===== src/rtl/axi4_lite_master_core.sv =====
// Single-outstanding AXI4-Lite master: one command in, one AXI4-Lite transaction out,
// one response pulse back. Write address and write data channels handshake independently.
module axi4_lite_master_core #(
    parameter int ID = 1,
    parameter int AW = 32,
    parameter int DW = 32
) (
    input  logic              aclk,
    input  logic              aresetn,
    input  logic              cmd_valid,
    output logic              cmd_ready,
    input  logic              cmd_write,
    input  logic [AW-1:0]     cmd_addr,
    input  logic [DW-1:0]     cmd_wdata,
    input  logic [DW/8-1:0]   cmd_wstrb,
    output logic              rsp_valid,
    output logic              rsp_write,
    output logic [DW-1:0]     rsp_rdata,
    output logic [1:0]        rsp_resp,
    output logic [7:0]        rsp_id,
    output logic [AW-1:0]     m_awaddr,
    output logic [3:0]        m_awcache,
    output logic [2:0]        m_awprot,
    output logic              m_awvalid,
    input  logic              m_awready,
    output logic [DW-1:0]     m_wdata,
    output logic [DW/8-1:0]   m_wstrb,
    output logic              m_wvalid,
    input  logic              m_wready,
    input  logic [1:0]        m_bresp,
    input  logic              m_bvalid,
    output logic              m_bready,
    output logic [AW-1:0]     m_araddr,
    output logic [3:0]        m_arcache,
    output logic [2:0]        m_arprot,
    output logic              m_arvalid,
    input  logic              m_arready,
    input  logic [DW-1:0]     m_rdata,
    input  logic [1:0]        m_rresp,
    input  logic              m_rvalid,
    output logic              m_rready
);

    localparam logic [2:0] S_IDLE  = 3'd0;
    localparam logic [2:0] S_WRITE = 3'd1;
    localparam logic [2:0] S_WRESP = 3'd2;
    localparam logic [2:0] S_READ  = 3'd3;
    localparam logic [2:0] S_RDATA = 3'd4;
    localparam logic [2:0] S_RESP  = 3'd5;

    logic [2:0]       state_reg;
    logic             awvalid_reg;
    logic             wvalid_reg;
    logic             bready_reg;
    logic             arvalid_reg;
    logic             rready_reg;
    logic             rsp_valid_reg;
    logic             write_reg;
    logic             aw_done_reg;
    logic             w_done_reg;
    logic [AW-1:0]    addr_reg;
    logic [DW-1:0]    wdata_reg;
    logic [DW/8-1:0]  wstrb_reg;
    logic [DW-1:0]    rdata_reg;
    logic [1:0]       resp_reg;

    logic aw_hs;
    logic w_hs;
    logic aw_fin;
    logic w_fin;

    assign aw_hs  = awvalid_reg & m_awready;
    assign w_hs   = wvalid_reg & m_wready;
    // A channel counts as finished if it completed earlier or completes on this edge.
    assign aw_fin = aw_done_reg | aw_hs;
    assign w_fin  = w_done_reg | w_hs;

    always_ff @(posedge aclk) begin
        if (!aresetn) begin
            state_reg     <= S_IDLE;
            awvalid_reg   <= 1'b0;
            wvalid_reg    <= 1'b0;
            bready_reg    <= 1'b0;
            arvalid_reg   <= 1'b0;
            rready_reg    <= 1'b0;
            rsp_valid_reg <= 1'b0;
            write_reg     <= 1'b0;
            aw_done_reg   <= 1'b0;
            w_done_reg    <= 1'b0;
            addr_reg      <= '0;
            wdata_reg     <= '0;
            wstrb_reg     <= '0;
            rdata_reg     <= '0;
            resp_reg      <= '0;
        end else begin
            rsp_valid_reg <= 1'b0;
            case (state_reg)
                S_IDLE: begin
                    if (cmd_valid) begin
                        write_reg   <= cmd_write;
                        addr_reg    <= cmd_addr;
                        wdata_reg   <= cmd_wdata;
                        wstrb_reg   <= cmd_wstrb;
                        rdata_reg   <= '0;
                        resp_reg    <= '0;
                        aw_done_reg <= 1'b0;
                        w_done_reg  <= 1'b0;
                        if (cmd_write) begin
                            state_reg   <= S_WRITE;
                            awvalid_reg <= 1'b1;
                            wvalid_reg  <= 1'b1;
                        end else begin
                            state_reg   <= S_READ;
                            arvalid_reg <= 1'b1;
                        end
                    end
                end
                S_WRITE: begin
                    if (aw_hs) begin
                        awvalid_reg <= 1'b0;
                        aw_done_reg <= 1'b1;
                    end
                    if (w_hs) begin
                        wvalid_reg <= 1'b0;
                        w_done_reg <= 1'b1;
                    end
                    if (aw_fin && w_fin) begin
                        state_reg  <= S_WRESP;
                        bready_reg <= 1'b1;
                    end
                end
                S_WRESP: begin
                    if (m_bvalid) begin
                        resp_reg      <= m_bresp;
                        bready_reg    <= 1'b0;
                        rsp_valid_reg <= 1'b1;
                        state_reg     <= S_RESP;
                    end
                end
                S_READ: begin
                    if (m_arready) begin
                        arvalid_reg <= 1'b0;
                        rready_reg  <= 1'b1;
                        state_reg   <= S_RDATA;
                    end
                end
                S_RDATA: begin
                    if (m_rvalid) begin
                        rdata_reg     <= m_rdata;
                        resp_reg      <= m_rresp;
                        rready_reg    <= 1'b0;
                        rsp_valid_reg <= 1'b1;
                        state_reg     <= S_RESP;
                    end
                end
                S_RESP: begin
                    state_reg <= S_IDLE;
                end
                default: begin
                    state_reg <= S_IDLE;
                end
            endcase
        end
    end

    assign cmd_ready = aresetn && (state_reg == S_IDLE);

    assign rsp_valid = rsp_valid_reg;
    assign rsp_write = write_reg;
    assign rsp_rdata = rdata_reg;
    assign rsp_resp  = resp_reg;
    assign rsp_id    = 8'(ID);

    assign m_awaddr  = addr_reg;
    assign m_awcache = 4'b0011;
    assign m_awprot  = 3'b000;
    assign m_awvalid = awvalid_reg;
    assign m_wdata   = wdata_reg;
    assign m_wstrb   = wstrb_reg;
    assign m_wvalid  = wvalid_reg;
    assign m_bready  = bready_reg;
    assign m_araddr  = addr_reg;
    assign m_arcache = 4'b0011;
    assign m_arprot  = 3'b000;
    assign m_arvalid = arvalid_reg;
    assign m_rready  = rready_reg;

endmodule


===== config.mk =====
export PLATFORM = asap7
export DESIGN_NAME = axi4_lite_master_core
export DESIGN_NICKNAME = d
export VERILOG_FILES = /design/src/rtl/axi4_lite_master_core.sv
export SDC_FILE = /design/constraint.sdc
export NUM_CORES = 1
export LEC_CHECK = 0
export BUFFER_PORTS_ARGS = -buffer_cell BUFx2_ASAP7_75t_R
export CORE_MARGIN = 1
export CORE_UTILIZATION = 52
export CORNER = TC
export CTS_BUF_LIST = BUFx16f_ASAP7_75t_R
export DETAILED_ROUTE_END_ITERATION = 8
export PLACE_DENSITY = 0.88
export SETUP_SLACK_MARGIN = 40.0
export SYNTH_ARGS = -nofsm -noshare
export SYNTH_HDL_FRONTEND = slang
export SYNTH_SLANG_ARGS = --single-unit

===== constraint.sdc =====
# times in ps, capacitances in fF
create_clock -name aclk -period 460 [get_ports aclk]
set_input_delay 23 -clock aclk [delete_from_list [all_inputs] [get_ports aclk]]
set_output_delay 23 -clock aclk [all_outputs]
set_load 2 [all_outputs]

After elaboration in Yosys (flattened, before gate mapping)
Cells that the tools add are included.
- equal/unequal tests: 13
- multiplexer cells: 38
- bitwise operators: 4
- reduce and logical (&&, ||, !) cells: 20
- operators by type and width (operator ; count):
    $mux W32 ; 2
    $pmux W32 S2 ; 1
    $ne A2 B2 Y1 const B ; 9
    $mux W1 ; 16
    $pmux W1 S2 ; 8
    $reduce_and A4 Y1 ; 4
    $mux W3 ; 5
    $pmux W3 S5 ; 1
    $reduce_and A3 Y1 ; 5
    $reduce_bool A2 Y1 ; 5
    $mux W2 ; 4
    $eq A3 B2 Y1 const B ; 2
    $pmux W2 S3 ; 1
    $reduce_and A5 Y1 ; 1
    $eq A3 B1 Y1 const B ; 1
    $eq A3 B3 Y1 const B ; 1
    $logic_not A3 Y1 ; 1
    $reduce_bool A3 Y1 ; 1
    $and A1 B1 Y1 ; 2
    $logic_and A1 B1 Y1 ; 2
    $or A1 B1 Y1 ; 2
    $reduce_and A2 Y1 ; 1
- register bits: 114
- bits of input ports: 113
- output and inout port bits: 164
- word-level logic and storage cells: 90

Logic depth before layout (Yosys ltp)
Gate-level depths: netlist (run 1).
- word-level depth: 5
- depth in mapped cells: 7
- depth with buffers taken out: 5

Least setup slack after synthesis (run 1)
OpenSTA, ideal clock, no wires.
- kind: register to register
- from: register state_reg[1]
- to: register resp_reg[0] (netlist: rsp_resp[0])
- library setup time: 17.7 ps
- arrival time: 223.7 ps
- data required time: 442.3 ps
- path slack: 218.6 ps
- stages on the path, launching flop included: 7
- path buffers: 1
- period minus slack after synthesis: 241.4 ps
- cells stage by stage: DFFHQNx1 > BUFx6f > NAND2x1 > OR3x1 > AND4x2 > AND5x1 > AO21x2
- cells in the longest elaborated chain, start to end: 3
- elaborated cells on any way between the ends: 9
- classes of those cells: eq/ne (5); mux (1); reduce/logical (3)
- RTL lines (element ; line ; text):
    start: declaration ; 51 ; logic [2:0] state_reg;
    start signal: assignment ; 80 ; state_reg <= S_IDLE;
    start signal: assignment ; 109 ; state_reg <= S_WRITE;
    start signal: assignment ; 113 ; state_reg <= S_READ;
    $eq A3 B3 Y1 (tied with other cells) ; 97 ; case (state_reg)
    $ne A2 B2 Y1 (no line) / $reduce_bool A3 Y1 (equally long branches) ; n/a ;
    $reduce_and A4 Y1 (no line) ; n/a ;
    end signal: assignment ; 134 ; resp_reg <= m_bresp;
    end signal: assignment ; 150 ; resp_reg <= m_rresp;
    end: declaration ; 65 ; logic [1:0] resp_reg;
Several ways; a longest one is shown, not always the timed one.
A chain may end at the register's enable or synchronous reset.

Worst setup path in the final report (run 1)
- from: register state_reg[0]
- to: register rdata_reg[19] (netlist: rsp_rdata[19])
- cells in the longest elaborated chain, start to end: 3
- elaborated cells on any way between the ends: 7
- classes of those cells: eq/ne (3); mux (1); reduce/logical (3)
- RTL lines (element ; line ; text):
    $eq A3 B3 Y1 / $logic_not A3 Y1 (equally long branches) ; 97 ;
    $ne A2 B2 Y1 (no line) / $reduce_bool A2 Y1 (equally long branches) ; n/a ;
    $reduce_and A3 Y1 (no line) ; n/a ;
    end signal: assignment ; 149 ; rdata_reg <= m_rdata;
    end: declaration ; 64 ; logic [DW-1:0] rdata_reg;
Several ways; a longest one is shown, not always the timed one.

==> impl_results.md, run 1 <==
* Outcome: completed
* Final setup viols at 0
* CTS Sinks at 114
* Via count at 6041
* RSZ-0062 raised after global routing: no
* Post-DP Area at 87.6 sq um
* Setup TNS at 0 ps
* Synth Cell Area at 72.4 sq um
* First-pass GRT wire length at 2740 um
* Final #Nets at 908
* Post-synthesis cell type count at 28
* Clk_skew at 9.44 ps
* Hold Path Class: in2reg
* Starting density of the core at 53.0%
* Layout fillers at 669
* Setup ws final at 92.7 ps
* Clock tree buffer depth at 2
* GP Congestion at 0.562
* Family with the most delay on the worst path: compound AO/OA/AOI/OAI gates
* Fin crit period at 367 ps
* Top Metal Used: M5
* Leakage at 89.6 nW
* Setup CP Type: reg2reg
* GR Util All Layers at 11.2%
* Ports at 277
* WL M2 at 588 um
* CP max stage delay at 103 ps
* Commonest non-fill, non-tap cell in the layout: BUFx2
* Max Fclk at 2.72 GHz
* Largest net degree at the start of global routing at 63
* Vias in the first global route at 5712
* Setup slack, reg-to-reg at 93 ps
* Die Footprint at 190 sq um
* Warnings, synthesis at 1
* Crit path capture: rsp_rdata[19]
* Area Overhead vs Synth at 30.0%
* Register area share after synthesis at 45.9%
* Worst path slowest cell: AO21x1
* #FFs+latches synth at 114
* Post-place setup slack at 96.0 ps
* Pre-Repair DR Iteration Count at 4
* Critical Path, Cell by Cell: NAND2x2 > AO21x1 > AO32x1 > AND2x2
* Core area at 137 sq um
* CTS root buffer: BUFx16f
* CTS buffer count at 17
* DRT antenna net count at 0
* Wirelength per Cell at 2.00 um
* Final hold vios at 0
* Normalized max-slew margin at 38.7%
* Crit path from: state_reg[0]
* Clock transition at the registers of the reported paths at 11 ps
* Die Span X at 13.8 um
* Antenna diodes at 0
* Placed Cells at 860
* Skew-Pair Late Insertion Delay at 62 ps
* Die Ht at 13.8 um
* Worst path depth at 4
* Final wirelength at 1790 um
* Startpoint Class: register
* Grt total ovfl at 0
* Max Fanout on Critical Path at 32
* Worst path bufs/invs at 0
* H-tree depth at 4
* DR WL M4 at 277 um
* Worst setup EP type: register
* Most frequent cells in the layout: 256 x BUFx2, 117 x INVx1, 114 x DFFHQNx1, 71 x OR3x1, 68 x OA211x2
* R2R Path Start: state_reg[0]
* Critical path arrival at 412 ps
* TritonCTS clock tree: built
* Post-DR vias/cell at 6.76
* Site Rows at 43
* Top_reg_cell synth: DFFHQNx1
* Ratio of cells with drive above 1 in the final layout at 52.0%
* Max_cap viols at 0
* Iter 0 DRT Violations at 150
* Asr flop ratio synth at 0%
* Slew of the pin with the lowest slew margin at 196 ps
* Final instance area at 94.1 sq um
* Synthesized area per cell at 0.122 sq um
* PD cells at 14900 mW/mm^2
* Port Buffers at 254
* Post-route DRC at 0
* Peak supply drop at 6440 uV
* Synthesized instance count at 591
* Slew Viols, Final at 0
* Detail Route M3 WL at 806 um
* Tcrit/Tclk final at 79.8%
* Reg2reg end: rsp_rdata[19]
* Worst EP required at 505 ps
* Post-DP HPWL at 1330 um
* Worst reg2reg path depth at 4
* Non-filler cells, final at 894
==> worst min-delay path by stage <==
stage               slack (ps)             to  cells after the start          start
global route               0.8   rsp_rdata[2]                      3     m_rdata[2]
floorplan                   34      m_arvalid                      2      cmd_write
CTS                          4  rsp_rdata[11]                      3    m_rdata[11]
global placement            59    m_wdata[12]                      2  cmd_wdata[12]
finish                       2   rsp_rdata[2]                      3     m_rdata[2]
detailed placement          59    m_wdata[12]                      2  cmd_wdata[12]
==> stage by stage <==
stage	total power [mW]	util (%)	hold WS (ps)
global placement	0.997	64.1	59.3
finish	1.40	68.9	2.32
detailed placement	1.01	64.1	59.2
CTS	1.41	68.9	4.44
global route	1.44	68.9	0.758
floorplan	0.898	-	33.5
==> worst min-delay path, stage by stage <==
cell    delay, ps
BUFx2          15
AO32x1         22
AND2x2         18
==> synthesized netlist by cell type, types with 4 or more instances <==
cell type / count / area, sq um
AND2x2: 37 / 3.24
AND3x1: 6 / 0.525
AO21x1: 4 / 0.350
AO32x1: 32 / 3.73
AOI21x1: 4 / 0.467
BUFx2: 94 / 6.85
DFFHQNx1: 114 / 33.2
INVx1: 115 / 5.03
NAND2x1: 4 / 0.350
NOR2x1: 6 / 0.525
OA211x2: 68 / 7.93
OA21x2: 9 / 0.919
OR3x1: 71 / 6.21
==> area by class of cell <==
type	instances	area (sq um)	area share, %
flip-flops and latches	114	33.2	35.3
repair buffers	264	19.4	20.6
multi-input cells	261	26.6	28.3
well taps	86	2.51	2.66
tie cells	22	0.962	1.02
inverters	115	5.03	5.34
clock inverters	15	0.962	1.02
clock buffers	17	5.45	5.79
==> kinds of logic (layout without fill, tap and decap cells) <==
| family | count (synthesis) | count (layout) | share of synthesized area [%] |
|---|---|---|---|
| AOI/OAI and AO/OA | 124 | 124 | 19.7 |
| and+or+nand+nor | 137 | 137 | 17.1 |
| other | 2 | 22 | 0.121 |
| DFF | 114 | 114 | 45.9 |
| buffers and inverters | 214 | 411 | 17.2 |
==> repair_timing <==
action | 4_1_cts | 5_1_grt
setup endpoints to repair | 0 | 0
setup buffers | 0 | 0
endpoints found under the hold margin | 3 | 0
gates resized for setup | 0 | 0
hold buffers | 2 | 0
==> routing by layer <==
metal / vias up / track usage (%)
M4: 153 / 7.66
M3: 538 / 20.8
M7: - / 0
M5: 0 / 5.02
M2: 3043 / 21.8
M1: 2307 / -
M6: 0 / 0
==> report_power, final <==
| group | internal (mW) | switching (mW) | leakage, nW |
|---|---|---|---|
| Combinational | 0.239 | 0.296 | 54.5 |
| Clock | 0.261 | 0.142 | 9.62 |
| Sequential | 0.432 | 0.0330 | 25.5 |
| Total | 0.932 | 0.471 | 89.6 |
Power figures use the tool's default switching activity.
==> run 2, diff against run 1 <==
- ABC_AREA: unset -> 1
- CORE_UTILIZATION: 52 -> 44
- PLACE_DENSITY: 0.88 -> 0.79
- clock period: 460 -> 311 ps (I/O delays scaled with it)
==> impl_results.md, run 2 <==
* Outcome: completed
* Ports at 277 (unchanged)
* H-tree depth at 4 (unchanged)
* Final wirelength at 2030 um (+14%)
* WL M2 at 635 um (+8.0%)
* Final #Nets at 1145 (+26%)
* Clock tree buffer depth at 2 (unchanged)
* Dominant cell type by area after synthesis: DFFHQNx1
* Setup CP Type: reg2reg
* Top cell type's share of synthesized area at 44.0% (-2.0 points)
* Post-DP HPWL at 1320 um (-0.41%)
* Cell mode on critical path: OA21x2
* Final setup viols at 0 (unchanged)
* Wirelength per Cell at 1.78 um (-11%)
* Post-synthesis cell type count at 28 (unchanged)
* Site Rows at 48 (+12%)
* Worst setup EP type: register
* Worst EP required at 352 ps (-153 ps)
* Final hold vios at 0 (unchanged)
* Synthesized area per cell at 0.126 sq um (+2.6%)
* Area Overhead vs Synth at 51.9%
* GP Congestion at 0.557 (-0.93%)
* Slew Viols, Final at 0 (unchanged)
* Ratio of cells with drive above 1 in the final layout at 64.1% (+12 points)
* Register area share after synthesis at 44.0% (-2.0 points)
* Top_reg_cell synth: DFFHQNx1
* Die Ht at 15.1 um (+9.5%)
* First-pass GRT wire length at 3100 um (+13%)
* DRT antenna net count at 0 (unchanged)
* Pre-Repair DR Iteration Count at 4 (unchanged)
* Most frequent cell after synthesis: OA21x2
* Skew-Pair Late Insertion Delay at 58 ps (-4 ps)
* Port Buffers at 254 (unchanged)
* Grt total ovfl at 0 (unchanged)
* CTS Sinks at 114 (unchanged)
* Max Fclk at 3.62 GHz (+33%)
* Top Metal Used: M5
* Iter 0 DRT Violations at 123 (-18%)
* Die Span X at 15.1 um (+9.5%)
* Setup TNS at 0 ps (unchanged)
* Tcrit/Tclk final at 88.8% (+8.9 points)
* Leakage at 111 nW (+24%)
* Core area at 169 sq um (+24%)
* Peak supply drop at 6820 uV (+6.0%)
* Die Footprint at 228 sq um (+20%)
* Family with the most delay on the worst path: simple AND/OR/NAND/NOR gates
* Post-route DRC at 0 (unchanged)
* Warnings, synthesis at 1 (unchanged)
* Slew of the pin with the lowest slew margin at 179 ps (-17.2 ps)
* Critical path arrival at 317 ps (-95 ps)
* CTS root buffer: BUFx16f
* Synth Cell Area at 75.6 sq um (+4.5%)
* Largest net degree at the start of global routing at 77 (+22%)
* RSZ-0062 raised after global routing: no
* Startpoint Class: register
* TritonCTS clock tree: built
* Asr flop ratio synth at 0% (unchanged)
* Clk_skew at 5.22 ps (-4.21 ps)
* Via count at 6712 (+11%)
* Synthesized instance count at 602 (+1.9%)
* Most frequent cells in the layout: 456 x BUFx2, 136 x OA21x2, 122 x INVx1, 113 x DFFHQNx1, 40 x NOR2x1
* Synth top area cells: DFFHQNx1 44%, OA21x2 18%, INVx1 7.1%
* Antenna diodes at 0 (unchanged)
* Post-DR vias/cell at 5.89 (-13%)
* Hold Path Class: in2reg
* DR WL M4 at 207 um (-25%)
* Commonest non-fill, non-tap cell in the layout: BUFx2
* Normalized max-slew margin at 44.0% (+5.4 points)
* Max_cap viols at 0 (unchanged)
* Starting density of the core at 44.7% (-8.3 points)
* Worst path slowest cell: DFFHQNx1
* GR Util All Layers at 10.5% (-0.62 points)
* Post-place setup slack at 30.1 ps (-65.8 ps)
* #FFs+latches synth at 114 (unchanged)
* CP max stage delay at 65 ps (-38 ps)
* Max Fanout on Critical Path at 45 (+41%)
* Worst path bufs/invs at 1 (+1)
* PD cells at 20600 mW/mm^2 (+38%)
* Clock transition at the registers of the reported paths at 11 ps (about the same)
* CTS buffer count at 17 (unchanged)
* Fin crit period at 276 ps (-91.2 ps)
* Detail Route M3 WL at 1030 um (+27%)
* Setup ws final at 35.0 ps (-57.8 ps)
* Critical Path, Cell by Cell: NAND2x2 > NOR2x2 > AND2x4 > BUFx12f > OA21x2 > OA21x2
* Commonest cells post-synth: 136 x OA21x2, 123 x INVx1, 114 x DFFHQNx1, 72 x BUFx2, 40 x NOR2x1
* Vias in the first global route at 6653 (+16%)
* Final core occ at 67.8% (-1.1 points)
## run 2: final cells by class
class                      count  area, sq um
clock buffer                  19         6.09
clock inverter                12        0.758
fill                         739         54.5
inverter                     127         5.69
multi-input combinational    271         29.2
sequential                   114         33.3
tap                           96         2.80
tie                           22        0.962
timing repair buffer         479         36.1
## run 2: what timing repair did
action	4_1_cts	5_1_grt
hold buffers	188	14
setup buffers	1	9
cloned	0	0
hold endpoints to repair	103	9
gates resized for setup	3	6
pin swaps	0	3
endpoints found under the setup margin	76	101
## run 2: through the flow
step	power (mW)	area (sq um)	cells	hold slack, ps
floorplan	1.44	76.5	622	22.4
global placement	1.62	92.0	897	40.7
detailed placement	1.63	92.0	897	41.1
CTS	2.32	113	1117	-18.7
global route	2.44	115	1140	1.45
finish	2.37	115	1140	1.98
## run 2: report_power, final
part | leakage [nW] | total [mW] | switching [mW] | internal (mW)
Sequential | 25.5 | 0.679 | 0.0401 | 0.639
Combinational | 75.2 | 1.05 | 0.553 | 0.498
Clock | 10.4 | 0.639 | 0.213 | 0.426
Total | 111 | 2.37 | 0.806 | 1.56
## run 2: cells by family (layout without fill, tap and decap cells)
group / after synthesis / after routing / synth area share (%)
compound gates: 195 / 195 / 28.5
flops: 114 / 114 / 44.0
buf+inv: 215 / 637 / 17.3
simple gates: 76 / 76 / 10.1
other cells: 2 / 22 / 0.116
## run 2: path summary, 6_finish.rpt
path | from | slack, ps | endpoint | cells past startpoint
max reg2reg | state_reg[1] | 35 | m_wdata[6] | 6
min | m_awready | 2 | aw_done_reg | 4
min reg2reg | m_bready | 54 | m_bready | 1
max | state_reg[1] | 35 | m_wdata[6] | 6
## run 2: tightest hold or removal path, stage by stage
cell and delay (ps):
BUFx2 16, INVx1 7, OR3x1 21, AOI21x1 11
## run 2: layer usage
metal	up-vias	GRT usage, %
M4	197	4.73
M6	0	0
M7	-	0
M5	0	5.46
M1	2680	-
M2	3357	19.4
M3	478	21.9
==> run 3, diff against run 2 <==
- CORE_UTILIZATION: 44 -> 52
- PLACE_DENSITY: 0.79 -> 0.87
- clock period: 311 -> 340 ps (I/O delays scaled with it)
==> impl_results.md, run 3 (same netlist as run 2, synthesis figures left out) <==
* Max Fclk at 3.32 GHz (-8.2%)
* Core area at 142 sq um (-16%)
* Final wirelength at 2200 um (+8.3%)
* Iter 0 DRT Violations at 148 (+20%)
* CTS root buffer: BUFx16f
* Largest net degree at the start of global routing at 71 (-7.8%)
* Worst EP required at 382 ps (+29 ps)
* Critical path arrival at 342 ps (+25 ps)
* Clock transition at the registers of the reported paths at 11 ps (about the same)
* PD cells at 18900 mW/mm^2 (-8.2%)
* Port Buffers at 254 (unchanged)
* Layout fillers at 509 (-31%)
* Max_cap viols at 0 (unchanged)
* Skew-Pair Late Insertion Delay at 58 ps (about the same)
* Outcome: completed
* Final #Nets at 1107 (-3.3%)
* Setup CP Type: reg2reg
* Final instance area at 111 sq um (-3.4%)
* Area of the multi-input gates at 29.2 sq um (-0.20%)
* Area Overhead vs Synth at 46.8%
* Post-DR vias/cell at 6.30 (+7.0%)
* Worst setup EP type: register
* Ports at 277 (unchanged)
* Max Fanout on Critical Path at 57 (+27%)
* Post-route DRC at 0 (unchanged)
* Via count at 6885 (+2.6%)
* Antenna diodes at 0 (unchanged)
* Slew of the pin with the lowest slew margin at 152 ps (-26.6 ps)
* First-pass GRT wire length at 3230 um (+4.1%)
* Ratio of cells with drive above 1 in the final layout at 62.6% (-1.5 points)
* Final setup viols at 0 (unchanged)
* CTS Sinks at 114 (unchanged)
* Slew Viols, Final at 0 (unchanged)
* DRT antenna net count at 0 (unchanged)
* Flip-flop and latch area at 33.3 sq um (unchanged)
* Site Rows at 44 (-8.3%)
* Vias in the first global route at 6609 (-0.66%)
* Post-DP Area at 91.4 sq um (-0.67%)
* Fin crit period at 301 ps (+24.7 ps)
* Clk_skew at 5.89 ps (+0.670 ps)
* Detail Route M3 WL at 1150 um (+12%)
* Final hold vios at 0 (unchanged)
* CTS buffer count at 17 (unchanged)
* Setup TNS at 0 ps (unchanged)
* Leakage at 107 nW (-3.9%)
* Hold Path Class: in2reg
* Most frequent cells in the layout: 429 x BUFx2, 136 x OA21x2, 123 x INVx1, 113 x DFFHQNx1, 40 x NOR2x1
* Peak supply drop at 6210 uV (-9.0%)
* Clock tree buffer depth at 2 (unchanged)
* Normalized max-slew margin at 52.4% (+8.3 points)
* GP Congestion at 0.567 (+1.9%)
* Pre-Repair DR Iteration Count at 4 (unchanged)
* DR WL M4 at 242 um (+17%)
* Commonest non-fill, non-tap cell in the layout: BUFx2
* GR Util All Layers at 12.9% (+2.4 points)
* Grt total ovfl at 0 (unchanged)
* Starting density of the core at 53.1% (+8.4 points)
* Die Span X at 14.1 um (-7.0%)
* H-tree depth at 4 (unchanged)
* Startpoint Class: register
* TritonCTS clock tree: built
* Tcrit/Tclk final at 88.5% (-0.29 points)
* Die Footprint at 198 sq um (-13%)
* Top Metal Used: M5
* Die Ht at 14.1 um (-7.0%)
* Hold slack at 1.88 ps (-0.0926 ps)
* RSZ-0062 raised after global routing: no
* WL M2 at 635 um (unchanged)
* Wirelength per Cell at 2.01 um (+13%)
* Post-DP HPWL at 1290 um (-2.7%)
-- run 3: through the flow --
step	utilization, %	setup slack (ps)	std cells	power [mW]
3_5_place_dp	64.2	46.7	886	1.47
4_1_cts	77.2	46.2	1081	2.06
5_1_grt	77.9	41.8	1093	2.15
2_1_floorplan	-	85.7	622	1.32
6_report	77.9	39.2	1093	2.10
3_3_place_gp	64.2	51.6	886	1.47
-- run 3: final cells by class --
type / instances / share of cell area (%)
tie cells: 22 / 0.867
multi-input cells: 271 / 26.3
well taps: 88 / 2.31
clock buffers: 18 / 5.20
clock inverters: 12 / 0.709
flip-flops and latches: 114 / 30.0
repair buffers: 441 / 29.5
inverters: 127 / 5.11
-- run 3: critical path, cell delays in order, from the launching register on --
cell and delay (ps):
DFFHQNx2 70, NAND2x2 21, NOR2x2 24, AND2x4 38, BUFx6f 40, OA21x2 41
OA21x2 23
-- run 3: repair_timing --
action / CTS / global route
setup buffers: 0 / 2
gates resized for setup: 0 / 3
hold buffers: 165 / 10
setup endpoints to repair: 0 / 52
hold endpoints to repair: 107 / 10
-- run 3: per-layer routing --
| layer | global-route usage, % | up-vias |
|---|---|---|
| M5 | 6.46 | 0 |
| M6 | 0 | 0 |
| M1 | - | 2603 |
| M4 | 4.80 | 207 |
| M3 | 28.0 | 569 |
| M2 | 23.6 | 3506 |
| M7 | 0 | - |
-- run 3: path summary, 6_finish.rpt --
check	from	to	slack (ps)	cells past startpoint
worst min register to register	m_bready	m_bready	55	1
worst max register to register	state_reg[0]	m_wstrb[2]	39	6
worst max-delay path	state_reg[0]	m_wstrb[2]	39	6
worst min-delay path	cmd_addr[26]	m_araddr[26]	2	3
-- run 3: power by group --
group	internal (mW)	switching, mW	total [mW]
Clock	0.370	0.195	0.566
Combinational	0.407	0.503	0.910
Sequential	0.584	0.0405	0.625
Total	1.36	0.739	2.10
